## config.mk

```make
export PLATFORM = ihp-sg13g2
export DESIGN_NAME = operand_select_flat
export DESIGN_NICKNAME = d
export VERILOG_FILES = /design/src/rtl/operand_select_pkg.sv /design/src/rtl/operand_select_if.sv /design/src/rtl/operand_select_table.sv /design/src/rtl/operand_select.sv /design/src/flat_wrapper.sv
export SDC_FILE = /design/constraint.sdc
export NUM_CORES = 1
export LEC_CHECK = 0
export ABC_AREA = 1
export BUFFER_PORTS_ARGS = -buffer_cell sg13g2_buf_4
export CORE_AREA = 20 20 112 92
export CTS_BUF_LIST = sg13g2_buf_4 sg13g2_buf_8 sg13g2_buf_16
export CTS_CLUSTER_DIAMETER = 200
export DETAILED_ROUTE_END_ITERATION = 16
export DIE_AREA = 0 0 132 112
export PLACE_DENSITY = 0.77
export SLEW_MARGIN = 10
export SYNTH_ARGS = -nofsm -noshare
export SYNTH_HDL_FRONTEND = slang
export SYNTH_HIERARCHICAL = 1
export SYNTH_SLANG_ARGS = --single-unit
```

## constraint.sdc

```tcl
create_clock -name clk -period 0.9 [get_ports clk]
set_input_delay 0 -clock clk [delete_from_list [all_inputs] [get_ports clk]]
set_output_delay 0 -clock clk [all_outputs]
set_load 0.005 [all_outputs]
```

## src/rtl/operand_select_pkg.sv

```systemverilog
// Shared constants for the operand/constant selector: default constant table
// contents and the pass-through select code.
package operand_select_pkg;

   localparam int DEFAULT_LEN = 10;
   localparam int DEFAULT_CONST [DEFAULT_LEN] = '{0, 1, 2, 3, 4, 6, 7, 8, 9, 15};
   localparam int SEL_PASS = 0;

   // Reset value of table entry idx; entries past the default list are zero.
   function automatic int const_default(input int idx);
      if (idx < DEFAULT_LEN)
         return DEFAULT_CONST[idx];
      else
         return 0;
   endfunction

endpackage

```

## src/rtl/operand_select_if.sv

```systemverilog
// Request/result handshake, table write port and error counter of operand_select.
interface operand_select_if #(
   parameter int WIDTH = 17,
   parameter int SEL_W = 4,
   parameter int CNT_W = 8
);
   logic             in_valid;
   logic             in_ready;
   logic [WIDTH-1:0] in_data;
   logic [SEL_W-1:0] in_sel;
   logic             out_valid;
   logic             out_ready;
   logic [WIDTH-1:0] out_data;
   logic             out_err;
   logic             wr_en;
   logic [SEL_W-1:0] wr_idx;
   logic [WIDTH-1:0] wr_data;
   logic [CNT_W-1:0] err_count;

   modport master (
      output in_valid, in_data, in_sel, out_ready, wr_en, wr_idx, wr_data,
      input  in_ready, out_valid, out_data, out_err, err_count
   );

   modport slave (
      input  in_valid, in_data, in_sel, out_ready, wr_en, wr_idx, wr_data,
      output in_ready, out_valid, out_data, out_err, err_count
   );
endinterface

```

## src/rtl/operand_select_table.sv

```systemverilog
// Constant table with combinational read by select code (1..NUM_CONST).
// Writable register array when OPERAND_SELECT_CONST_WR_EN is defined, ROM otherwise.
module operand_select_table
   import operand_select_pkg::*;
#(
   parameter int WIDTH     = 17,
   parameter int NUM_CONST = 10,
   parameter int SEL_W     = 4
) (
   input  logic             clk,
   input  logic             reset,
   input  logic             wr_en,
   input  logic [SEL_W-1:0] wr_idx,
   input  logic [WIDTH-1:0] wr_data,
   input  logic [SEL_W-1:0] rd_sel,
   output logic [WIDTH-1:0] rd_data,
   output logic             rd_hit
);

   logic [WIDTH-1:0] table_word [NUM_CONST];

   genvar gi;
   generate
      for (gi = 0; gi < NUM_CONST; gi++) begin : g_entry
`ifdef OPERAND_SELECT_CONST_WR_EN
         logic [WIDTH-1:0] entry_reg;

         // Out-of-range write indices match no entry and are dropped here.
         always_ff @(posedge clk) begin
            if (reset)
               entry_reg <= WIDTH'(const_default(gi));
            else if (wr_en && (wr_idx == SEL_W'(gi)))
               entry_reg <= wr_data;
         end

         assign table_word[gi] = entry_reg;
`else
         assign table_word[gi] = WIDTH'(const_default(gi));
`endif
      end
   endgenerate

`ifndef OPERAND_SELECT_CONST_WR_EN
   wire unused_wr = &{1'b0, clk, reset, wr_en, wr_idx, wr_data};
`endif

   // Select code k reads entry k-1; code 0 and codes past the table miss.
   always_comb begin
      rd_data = '0;
      rd_hit  = 1'b0;
      for (int i = 0; i < NUM_CONST; i++) begin
         if (rd_sel == SEL_W'(i + 1)) begin
            rd_data = table_word[i];
            rd_hit  = 1'b1;
         end
      end
   end

endmodule

```

## src/rtl/operand_select.sv

```systemverilog
// Registered operand/constant selector with valid/ready handshake, one-cycle
// latency and a saturating illegal-select counter. Optional: OPERAND_SELECT_CONST_WR_EN.
module operand_select
   import operand_select_pkg::*;
#(
   parameter int WIDTH     = 17,
   parameter int NUM_CONST = 10,
   parameter int SEL_W     = 4,
   parameter int CNT_W     = 8
) (
   input logic                clk,
   input logic                reset,
   operand_select_if.slave    bus
);

   logic             out_valid_reg;
   logic [WIDTH-1:0] out_data_reg;
   logic             out_err_reg;
   logic [CNT_W-1:0] err_count_reg;

   logic             ready;
   logic             accept;
   logic [WIDTH-1:0] rd_data;
   logic             rd_hit;
   logic [WIDTH-1:0] sel_data;
   logic             sel_err;

   operand_select_table #(
      .WIDTH     (WIDTH),
      .NUM_CONST (NUM_CONST),
      .SEL_W     (SEL_W)
   ) u_table (
      .clk     (clk),
      .reset   (reset),
      .wr_en   (bus.wr_en),
      .wr_idx  (bus.wr_idx),
      .wr_data (bus.wr_data),
      .rd_sel  (bus.in_sel),
      .rd_data (rd_data),
      .rd_hit  (rd_hit)
   );

   assign ready  = !out_valid_reg || bus.out_ready;
   assign accept = bus.in_valid && ready;

   always_comb begin
      sel_data = '0;
      sel_err  = 1'b0;
      if (bus.in_sel == SEL_W'(SEL_PASS))
         sel_data = bus.in_data;
      else if (rd_hit)
         sel_data = rd_data;
      else
         sel_err = 1'b1;
   end

   // Table is read combinationally before the edge, so a same-cycle write
   // to the selected entry is seen only by later accepts.
   always_ff @(posedge clk) begin
      if (reset) begin
         out_valid_reg <= 1'b0;
         out_data_reg  <= '0;
         out_err_reg   <= 1'b0;
         err_count_reg <= '0;
      end else if (accept) begin
         out_valid_reg <= 1'b1;
         out_data_reg  <= sel_data;
         out_err_reg   <= sel_err;
         if (sel_err && (err_count_reg != {CNT_W{1'b1}}))
            err_count_reg <= err_count_reg + CNT_W'(1);
      end else if (bus.out_ready) begin
         out_valid_reg <= 1'b0;
      end
   end

   assign bus.in_ready  = ready;
   assign bus.out_valid = out_valid_reg;
   assign bus.out_data  = out_data_reg;
   assign bus.out_err   = out_err_reg;
   assign bus.err_count = err_count_reg;

endmodule

```

## src/flat_wrapper.sv

```systemverilog
// flat-port wrapper written by rule: the top's interface ports become plain ports
module operand_select_flat import operand_select_pkg::*;
#(
   parameter int WIDTH     = 17,
   parameter int NUM_CONST = 10,
   parameter int SEL_W     = 4,
   parameter int CNT_W     = 8
)
  (clk, reset, bus_in_valid, bus_in_data, bus_in_sel, bus_out_ready, bus_wr_en, bus_wr_idx, bus_wr_data, bus_in_ready, bus_out_valid, bus_out_data, bus_out_err, bus_err_count);
  operand_select_if #(.WIDTH(WIDTH), .SEL_W(SEL_W), .CNT_W(CNT_W)) bus_i ();
  input logic clk;
  input logic reset;
  input wire logic [$bits(bus_i.in_valid)-1:0] bus_in_valid;
  input wire logic [$bits(bus_i.in_data)-1:0] bus_in_data;
  input wire logic [$bits(bus_i.in_sel)-1:0] bus_in_sel;
  input wire logic [$bits(bus_i.out_ready)-1:0] bus_out_ready;
  input wire logic [$bits(bus_i.wr_en)-1:0] bus_wr_en;
  input wire logic [$bits(bus_i.wr_idx)-1:0] bus_wr_idx;
  input wire logic [$bits(bus_i.wr_data)-1:0] bus_wr_data;
  output wire logic [$bits(bus_i.in_ready)-1:0] bus_in_ready;
  output wire logic [$bits(bus_i.out_valid)-1:0] bus_out_valid;
  output wire logic [$bits(bus_i.out_data)-1:0] bus_out_data;
  output wire logic [$bits(bus_i.out_err)-1:0] bus_out_err;
  output wire logic [$bits(bus_i.err_count)-1:0] bus_err_count;
  assign bus_i.in_valid = bus_in_valid;
  assign bus_i.in_data = bus_in_data;
  assign bus_i.in_sel = bus_in_sel;
  assign bus_i.out_ready = bus_out_ready;
  assign bus_i.wr_en = bus_wr_en;
  assign bus_i.wr_idx = bus_wr_idx;
  assign bus_i.wr_data = bus_wr_data;
  assign bus_in_ready = bus_i.in_ready;
  assign bus_out_valid = bus_i.out_valid;
  assign bus_out_data = bus_i.out_data;
  assign bus_out_err = bus_i.out_err;
  assign bus_err_count = bus_i.err_count;
  operand_select #(.WIDTH(WIDTH), .NUM_CONST(NUM_CONST), .SEL_W(SEL_W), .CNT_W(CNT_W)) u_core (.clk(clk), .reset(reset), .bus(bus_i));
endmodule
```

==> reports/results.txt, run 1 <==
Status: complete, but fails checks
Area growth, synth to finish: 52.14%
TritonCTS clock tree: done
GR Overflow Total: 0
HPWL Detailed: 4947 microns
CTS root buf: buf_4
CP top delay family: simple AND/OR/NAND/NOR gates
Vias in the first global route: 1506
Power consumption: 2.457 mW
Dpl ws: -0.08541 ns
H-tree levels: 2
Synthesized area per cell: 14.27 sq um
Sw power: 0.4109 mW
Share of the yosys chip area belonging to registers: 48.81%
Commonest non-fill, non-tap cell in the layout: buf_4
Tapcells: 0
Synth warn: 5
Die area: 14780 sq um
Tcrit/Tclk final: 107.0%
Clock latency on the worst-skew pair: 0.20 ns
WHS: 0.02001 ns
GR Util All Layers: 5.739%
Vias/cell: 4.793
Starting DRC count in detailed routing: 56
Core ar.: 6238 sq um
Setup crit end kind: flop
Rows: 18
Max FO, Critical Path: 3
Hold-fix buffers, CTS: 0
Critical Path RT: 0.99 ns
Clk sinks: 27
Endpoints failing setup: 15
CP arrival: 1.05 ns
Fin cells: 309
DIE WIDTH: 132 microns
Max Slew Vio Count: 0
Top Ports: 75
XOR/XNOR Fraction of Synth Area: 1.607%
Worst hold path class: input pin to flop
Worst rel slew slack: 92.99%
Number of max-cap violations: 0
Die height: 112 microns
Peak supply drop: 5.769 mV
Static leakage: 155.6 nW
Sum of buffers and inverters on the critical path: 2
DRT Wirelength: 6101 microns
Global-route wire length before repair: 9468 microns
Sw Share: 16.72%
Final Hold Fails: 0
Starting Density: 43.46%
Post-DRT Antenna Nets: 0
Largest net degree at the start of global routing: 9
Critical path launch point type: flop
Gate Count Post-Synth: 190
RSZ-0062 raised after global routing: true
Via total after detailed routing: 1481
Failing checks: setup timing
Gpl congestion: 0.5217
DR WL/cell: 19.74 microns
Worst-path cell chain: nand2_2, nand2_2, inv_2, nand3_1, buf_2, nor2_2, nand3_1, nand2_1, nor2_1
Worst setup margin: -0.06319 ns
Clock Path Buffers: 2
Peak Freq: 1038 MHz
Diodes inserted: 0
Placed Instances: 294
Sequential share of power: 68.8%
Syn Std Cell Area: 2711 sq um
Comb pwr share: 12.2%
Reg-to-reg slack, setup: -0.06 ns
CTS Buf Count: 5
Slowest CP cell: dfrbpq_2
Worst slew pin tran: 0.1757 ns
Remaining DRCs: 0
Buffers on Ports: 52
PD cells: 595.8 nW/um^2
Max reg flops: 17
RR Startpoint: u_core/bus.out_valid
Clock skew: 0.006719 ns
Compound-Gate Fraction of Synth Area: 16.45%
Final Net Count: 355
Max stage delay on crit path: 0.19 ns
Post-synthesis simple-gate area fraction: 22.96%
Fin crit period: 0.9632 ns
Synth cell types: 22
DR pass1 iterations: 4
Clock Power Share: 19.0%
Mux contribution to synthesized area: 0%
FF+latch count, synth: 27
Layout cell share with drive strength beyond 1: 34.30%
Max-fanout violation count: 0
Commonest non-fill, non-tap cells in the layout: 58 x buf_4, 32 x nand2_1, 30 x buf_1, 27 x tiehi, 23 x dfrbpq_1
Int Power: 2.046 mW
Worst-path clk slew: 0.05 ns
Combinational family with the most area after synthesis: simple AND/OR/NAND/NOR gates
Setup CP Type: flop to flop
Worst Setup SP: u_core/bus.out_valid
Antenna violations before repair: 0
Hold path startpoint: bus_in_data[2]
Setup_tns: -0.4613 ns
==> per-stage QoR <==
stage / util (%) / instance area [sq um]
6_report: 66.11 / 4124
2_1_floorplan: - / 2999
3_5_place_dp: 61.98 / 3866
4_1_cts: 65.47 / 4084
3_3_place_gp: 61.98 / 3866
5_1_grt: 66.11 / 4124
==> path summary, 6_finish.rpt <==
path / endpoint / cells past startpoint
max: u_core/bus.err_count[1] / 9
min reg2reg: u_core/bus.out_err / 2
min: u_core/bus.out_data[2] / 3
max reg2reg: u_core/bus.err_count[1] / 9
==> synthesized netlist by cell type (all sizes together) <==
| library cell | count | area (sq um) |
|---|---|---|
| buf | 21 | 157.9 |
| nor4 | 1 | 10.89 |
| a22oi | 17 | 184.4 |
| nand3 | 7 | 63.50 |
| dfrbpq | 27 | 1323 |
| xnor2 | 3 | 43.55 |
| a21oi | 26 | 252.2 |
| inv | 18 | 103.4 |
| nand2b | 1 | 9.072 |
| nand4 | 1 | 10.89 |
| o21ai | 1 | 9.072 |
| tiehi | 1 | 7.258 |
| nor3 | 2 | 32.66 |
| nand2 | 45 | 348.4 |
| tielo | 1 | 7.258 |
| and3 | 1 | 12.70 |
| nor2 | 17 | 134.3 |
==> worst register-to-register path, delay by kind of cell, from the launching register on <==
family        cells  stage delay [ns]
buf+inv           2             0.17
simple gates      7             0.49
flops             1             0.19
==> layout make-up <==
class,instances,area (sq um)
Tie cell,40,290.3
Inverter,18,110.7
Timing Repair Buffer,94,1130
Multi-Input combinational cell,122,1174
Sequential cell,27,1330
Fill cell,340,2114
Clock buffer,5,72.58
Clock inverter,3,16.33
==> power by group through the flow <==
stage | Clock (mW) | Sequential [mW] | Combinational (mW)
floorplan | 0 | 1.71 | 0.123
global placement | 0 | 1.71 | 0.275
detailed placement | 0 | 1.71 | 0.278
CTS | 0.484 | 1.69 | 0.291
global route | 0.531 | 1.69 | 0.329
finish | 0.467 | 1.69 | 0.299
==> kinds of logic (layout without fill, tap and decap cells) <==
kind of cell           Yosys count  count (layout)
buffers and inverters           39             120
flip-flops                      27              27
AND/OR/NAND/NOR                 75              75
other                            2              40
AO/OA/AOI/OAI                   44              44
XOR/XNOR                         3               3
==> what timing repair did <==
| item | in CTS | in global routing |
|---|---|---|
| setup endpoints to repair | 17 | 26 |
| resized for setup | 14 | 12 |
| setup buffers | 9 | 2 |
| pin swaps | 11 | 26 |
==> layer usage <==
metal / routed length [microns] / vias to the layer above / track usage, %
Metal1: - / 829 / -
Metal2: 3248 / 640 / 14.17
Metal3: 2812 / 12 / 9.423
Metal4: 40 / 0 / 0
Metal5: 0 / - / 0
Power figures use the tool's default switching activity.
==> inputs of run 2 (changes only) <==
RECOVER_POWER = 50   (was not set)
==> reports/results.txt, run 2 (synthesis gave the netlist of run 1 again) <==
DR WL/cell: 19.72 microns (-0.13%)
Worst setup margin: -0.06295 ns (+0.0002342 ns)
RSZ-0062 raised after global routing: true
Worst-path clk slew: 0.05 ns (about the same)
Peak supply drop: 5.746 mV (-0.39%)
Vias in the first global route: 1506 (unchanged)
Final Net Count: 355 (unchanged)
Global-route wire length before repair: 9468 microns (unchanged)
Setup CP Type: flop to flop
Clock Path Buffers: 2 (unchanged)
HPWL Detailed: 4947 microns (unchanged)
Commonest non-fill, non-tap cell in the layout: buf_4
Clk sinks: 27 (unchanged)
Dpl ws: -0.08541 ns (unchanged)
Top Ports: 75 (unchanged)
Antenna violations before repair: 0 (unchanged)
Setup crit end kind: flop
Starting DRC count in detailed routing: 50 (-11%)
TritonCTS clock tree: done
Number of max-cap violations: 0 (unchanged)
Vias/cell: 4.780 (-0.27%)
Worst-path cell chain: nand2_2, nand2_2, inv_2, nand3_1, buf_2, nor2_2, nand3_1, nand2_1, nor2_1
Endpoints failing setup: 15 (unchanged)
DR pass1 iterations: 4 (unchanged)
Commonest non-fill, non-tap cells in the layout: 44 x buf_4, 32 x nand2_1, 30 x buf_1, 27 x tiehi, 23 x dfrbpq_1
# fillers: 340 (unchanged)
GR Util All Layers: 5.739% (unchanged)
CTS Buf Count: 5 (unchanged)
Post-DRT Antenna Nets: 0 (unchanged)
WHS: 0.01669 ns (-0.003317 ns)
Final Hold Fails: 0 (unchanged)
Max reg flops: 17 (unchanged)
Die area: 14780 sq um (unchanged)
Setup_tns: -0.4641 ns (-0.002865 ns)
Buffers on Ports: 52 (unchanged)
Layout cell share with drive strength beyond 1: 29.77% (-4.5 points)
Starting Density: 43.46% (unchanged)
Via total after detailed routing: 1477 (-0.27%)
Power consumption: 2.449 mW (-0.35%)
Max-fanout violation count: 0 (unchanged)
Worst rel slew slack: 92.96% (about the same)
CP arrival: 1.05 ns (about the same)
Rows: 18 (unchanged)
Max Slew Vio Count: 0 (unchanged)
Core ar.: 6238 sq um (unchanged)
Failing checks: setup timing
Placed Instances: 294 (unchanged)
DRT Wirelength: 6093 microns (-0.13%)
Fin crit period: 0.9630 ns (-0.0002342 ns)
Gpl congestion: 0.5217 (unchanged)
Largest net degree at the start of global routing: 9 (unchanged)
DIE WIDTH: 132 microns (unchanged)
Critical Path RT: 0.99 ns (about the same)
Tcrit/Tclk final: 107.0% (about the same)
Worst slew pin tran: 0.1766 ns (+0.0008473 ns)
Critical path launch point type: flop
Fin cells: 309 (unchanged)
Slowest CP cell: dfrbpq_2
Diodes inserted: 0 (unchanged)
Max FO, Critical Path: 3 (unchanged)
Die height: 112 microns (unchanged)
Clock latency on the worst-skew pair: 0.19 ns (about the same)
Static leakage: 153.1 nW (-1.6%)
Worst hold path class: input pin to flop
Area growth, synth to finish: 52.14% (unchanged)
Clock skew: 0.006555 ns (-0.0001642 ns)
GR Overflow Total: 0 (unchanged)
CTS root buf: buf_4
H-tree levels: 2 (unchanged)
PD cells: 593.7 nW/um^2 (-0.35%)
Max stage delay on crit path: 0.19 ns (about the same)
Tapcells: 0 (unchanged)
Remaining DRCs: 0 (unchanged)
Peak Freq: 1038 MHz (about the same)
Status: complete, but fails checks
-- run 2: cell types whose count changed in the layout (fill, tap and decap cells not counted), sizes merged --
cell,delta
dlygate4sd2,+14
buf,-14
-- run 2: report_power, final --
part	internal [mW]	switching, mW
sequential	1.68	0.0128
combinational	0.149	0.145
clock	0.216	0.250
-- run 2: routing by layer --
layer / track usage [%] / vias to the layer above / routed length (microns)
Metal1: - / 829 / -
Metal2: 14.17 / 638 / 3301
Metal3: 9.423 / 10 / 2756
Metal4: 0 / 0 / 34
Metal5: 0 / - / 0
-- run 2: what timing repair did --
item                       CTS  global route
pin swaps                   11            26
hold buffers                 0             0
setup endpoints to repair   17            26
setup buffers                9             2
cloned                       0             0
resized for setup           14            12
-- run 2: final cells by class --
cell class / count / area [sq um] / share of cell area (%)
clock buffers: 5 / 72.58 / 1.760
repair buffers: 94 / 1130 / 27.41
clock inverters: 3 / 16.33 / 0.3960
inverters: 18 / 110.7 / 2.684
flip-flops and latches: 27 / 1330 / 32.25
tie cells: 40 / 290.3 / 7.039
multi-input cells: 122 / 1174 / 28.46
-- run 2: final timing paths --
kind                   startpoint                      end  slack (ns)  cells after the start
max          u_core/bus.out_valid  u_core/bus.err_count[1]       -0.06                      9
max reg2reg  u_core/bus.out_valid  u_core/bus.err_count[1]       -0.06                      9
min               bus_in_data[16]  u_core/bus.out_data[16]        0.02                      3
min reg2reg    u_core/bus.out_err       u_core/bus.out_err        0.33                      2
-- run 2: stage by stage --
stage	instance area (sq um)	util, %
finish	4124	66.11
global route	4124	66.11
CTS	4084	65.47
detailed placement	3866	61.98
global placement	3866	61.98
floorplan	2999	-
-- run 2: worst max-delay path, delay by kind of cell, from the launching register on --
family	cells	cell delay, ns
buffers and inverters	2	0.17
DFF	1	0.19
and+or+nand+nor	7	0.49
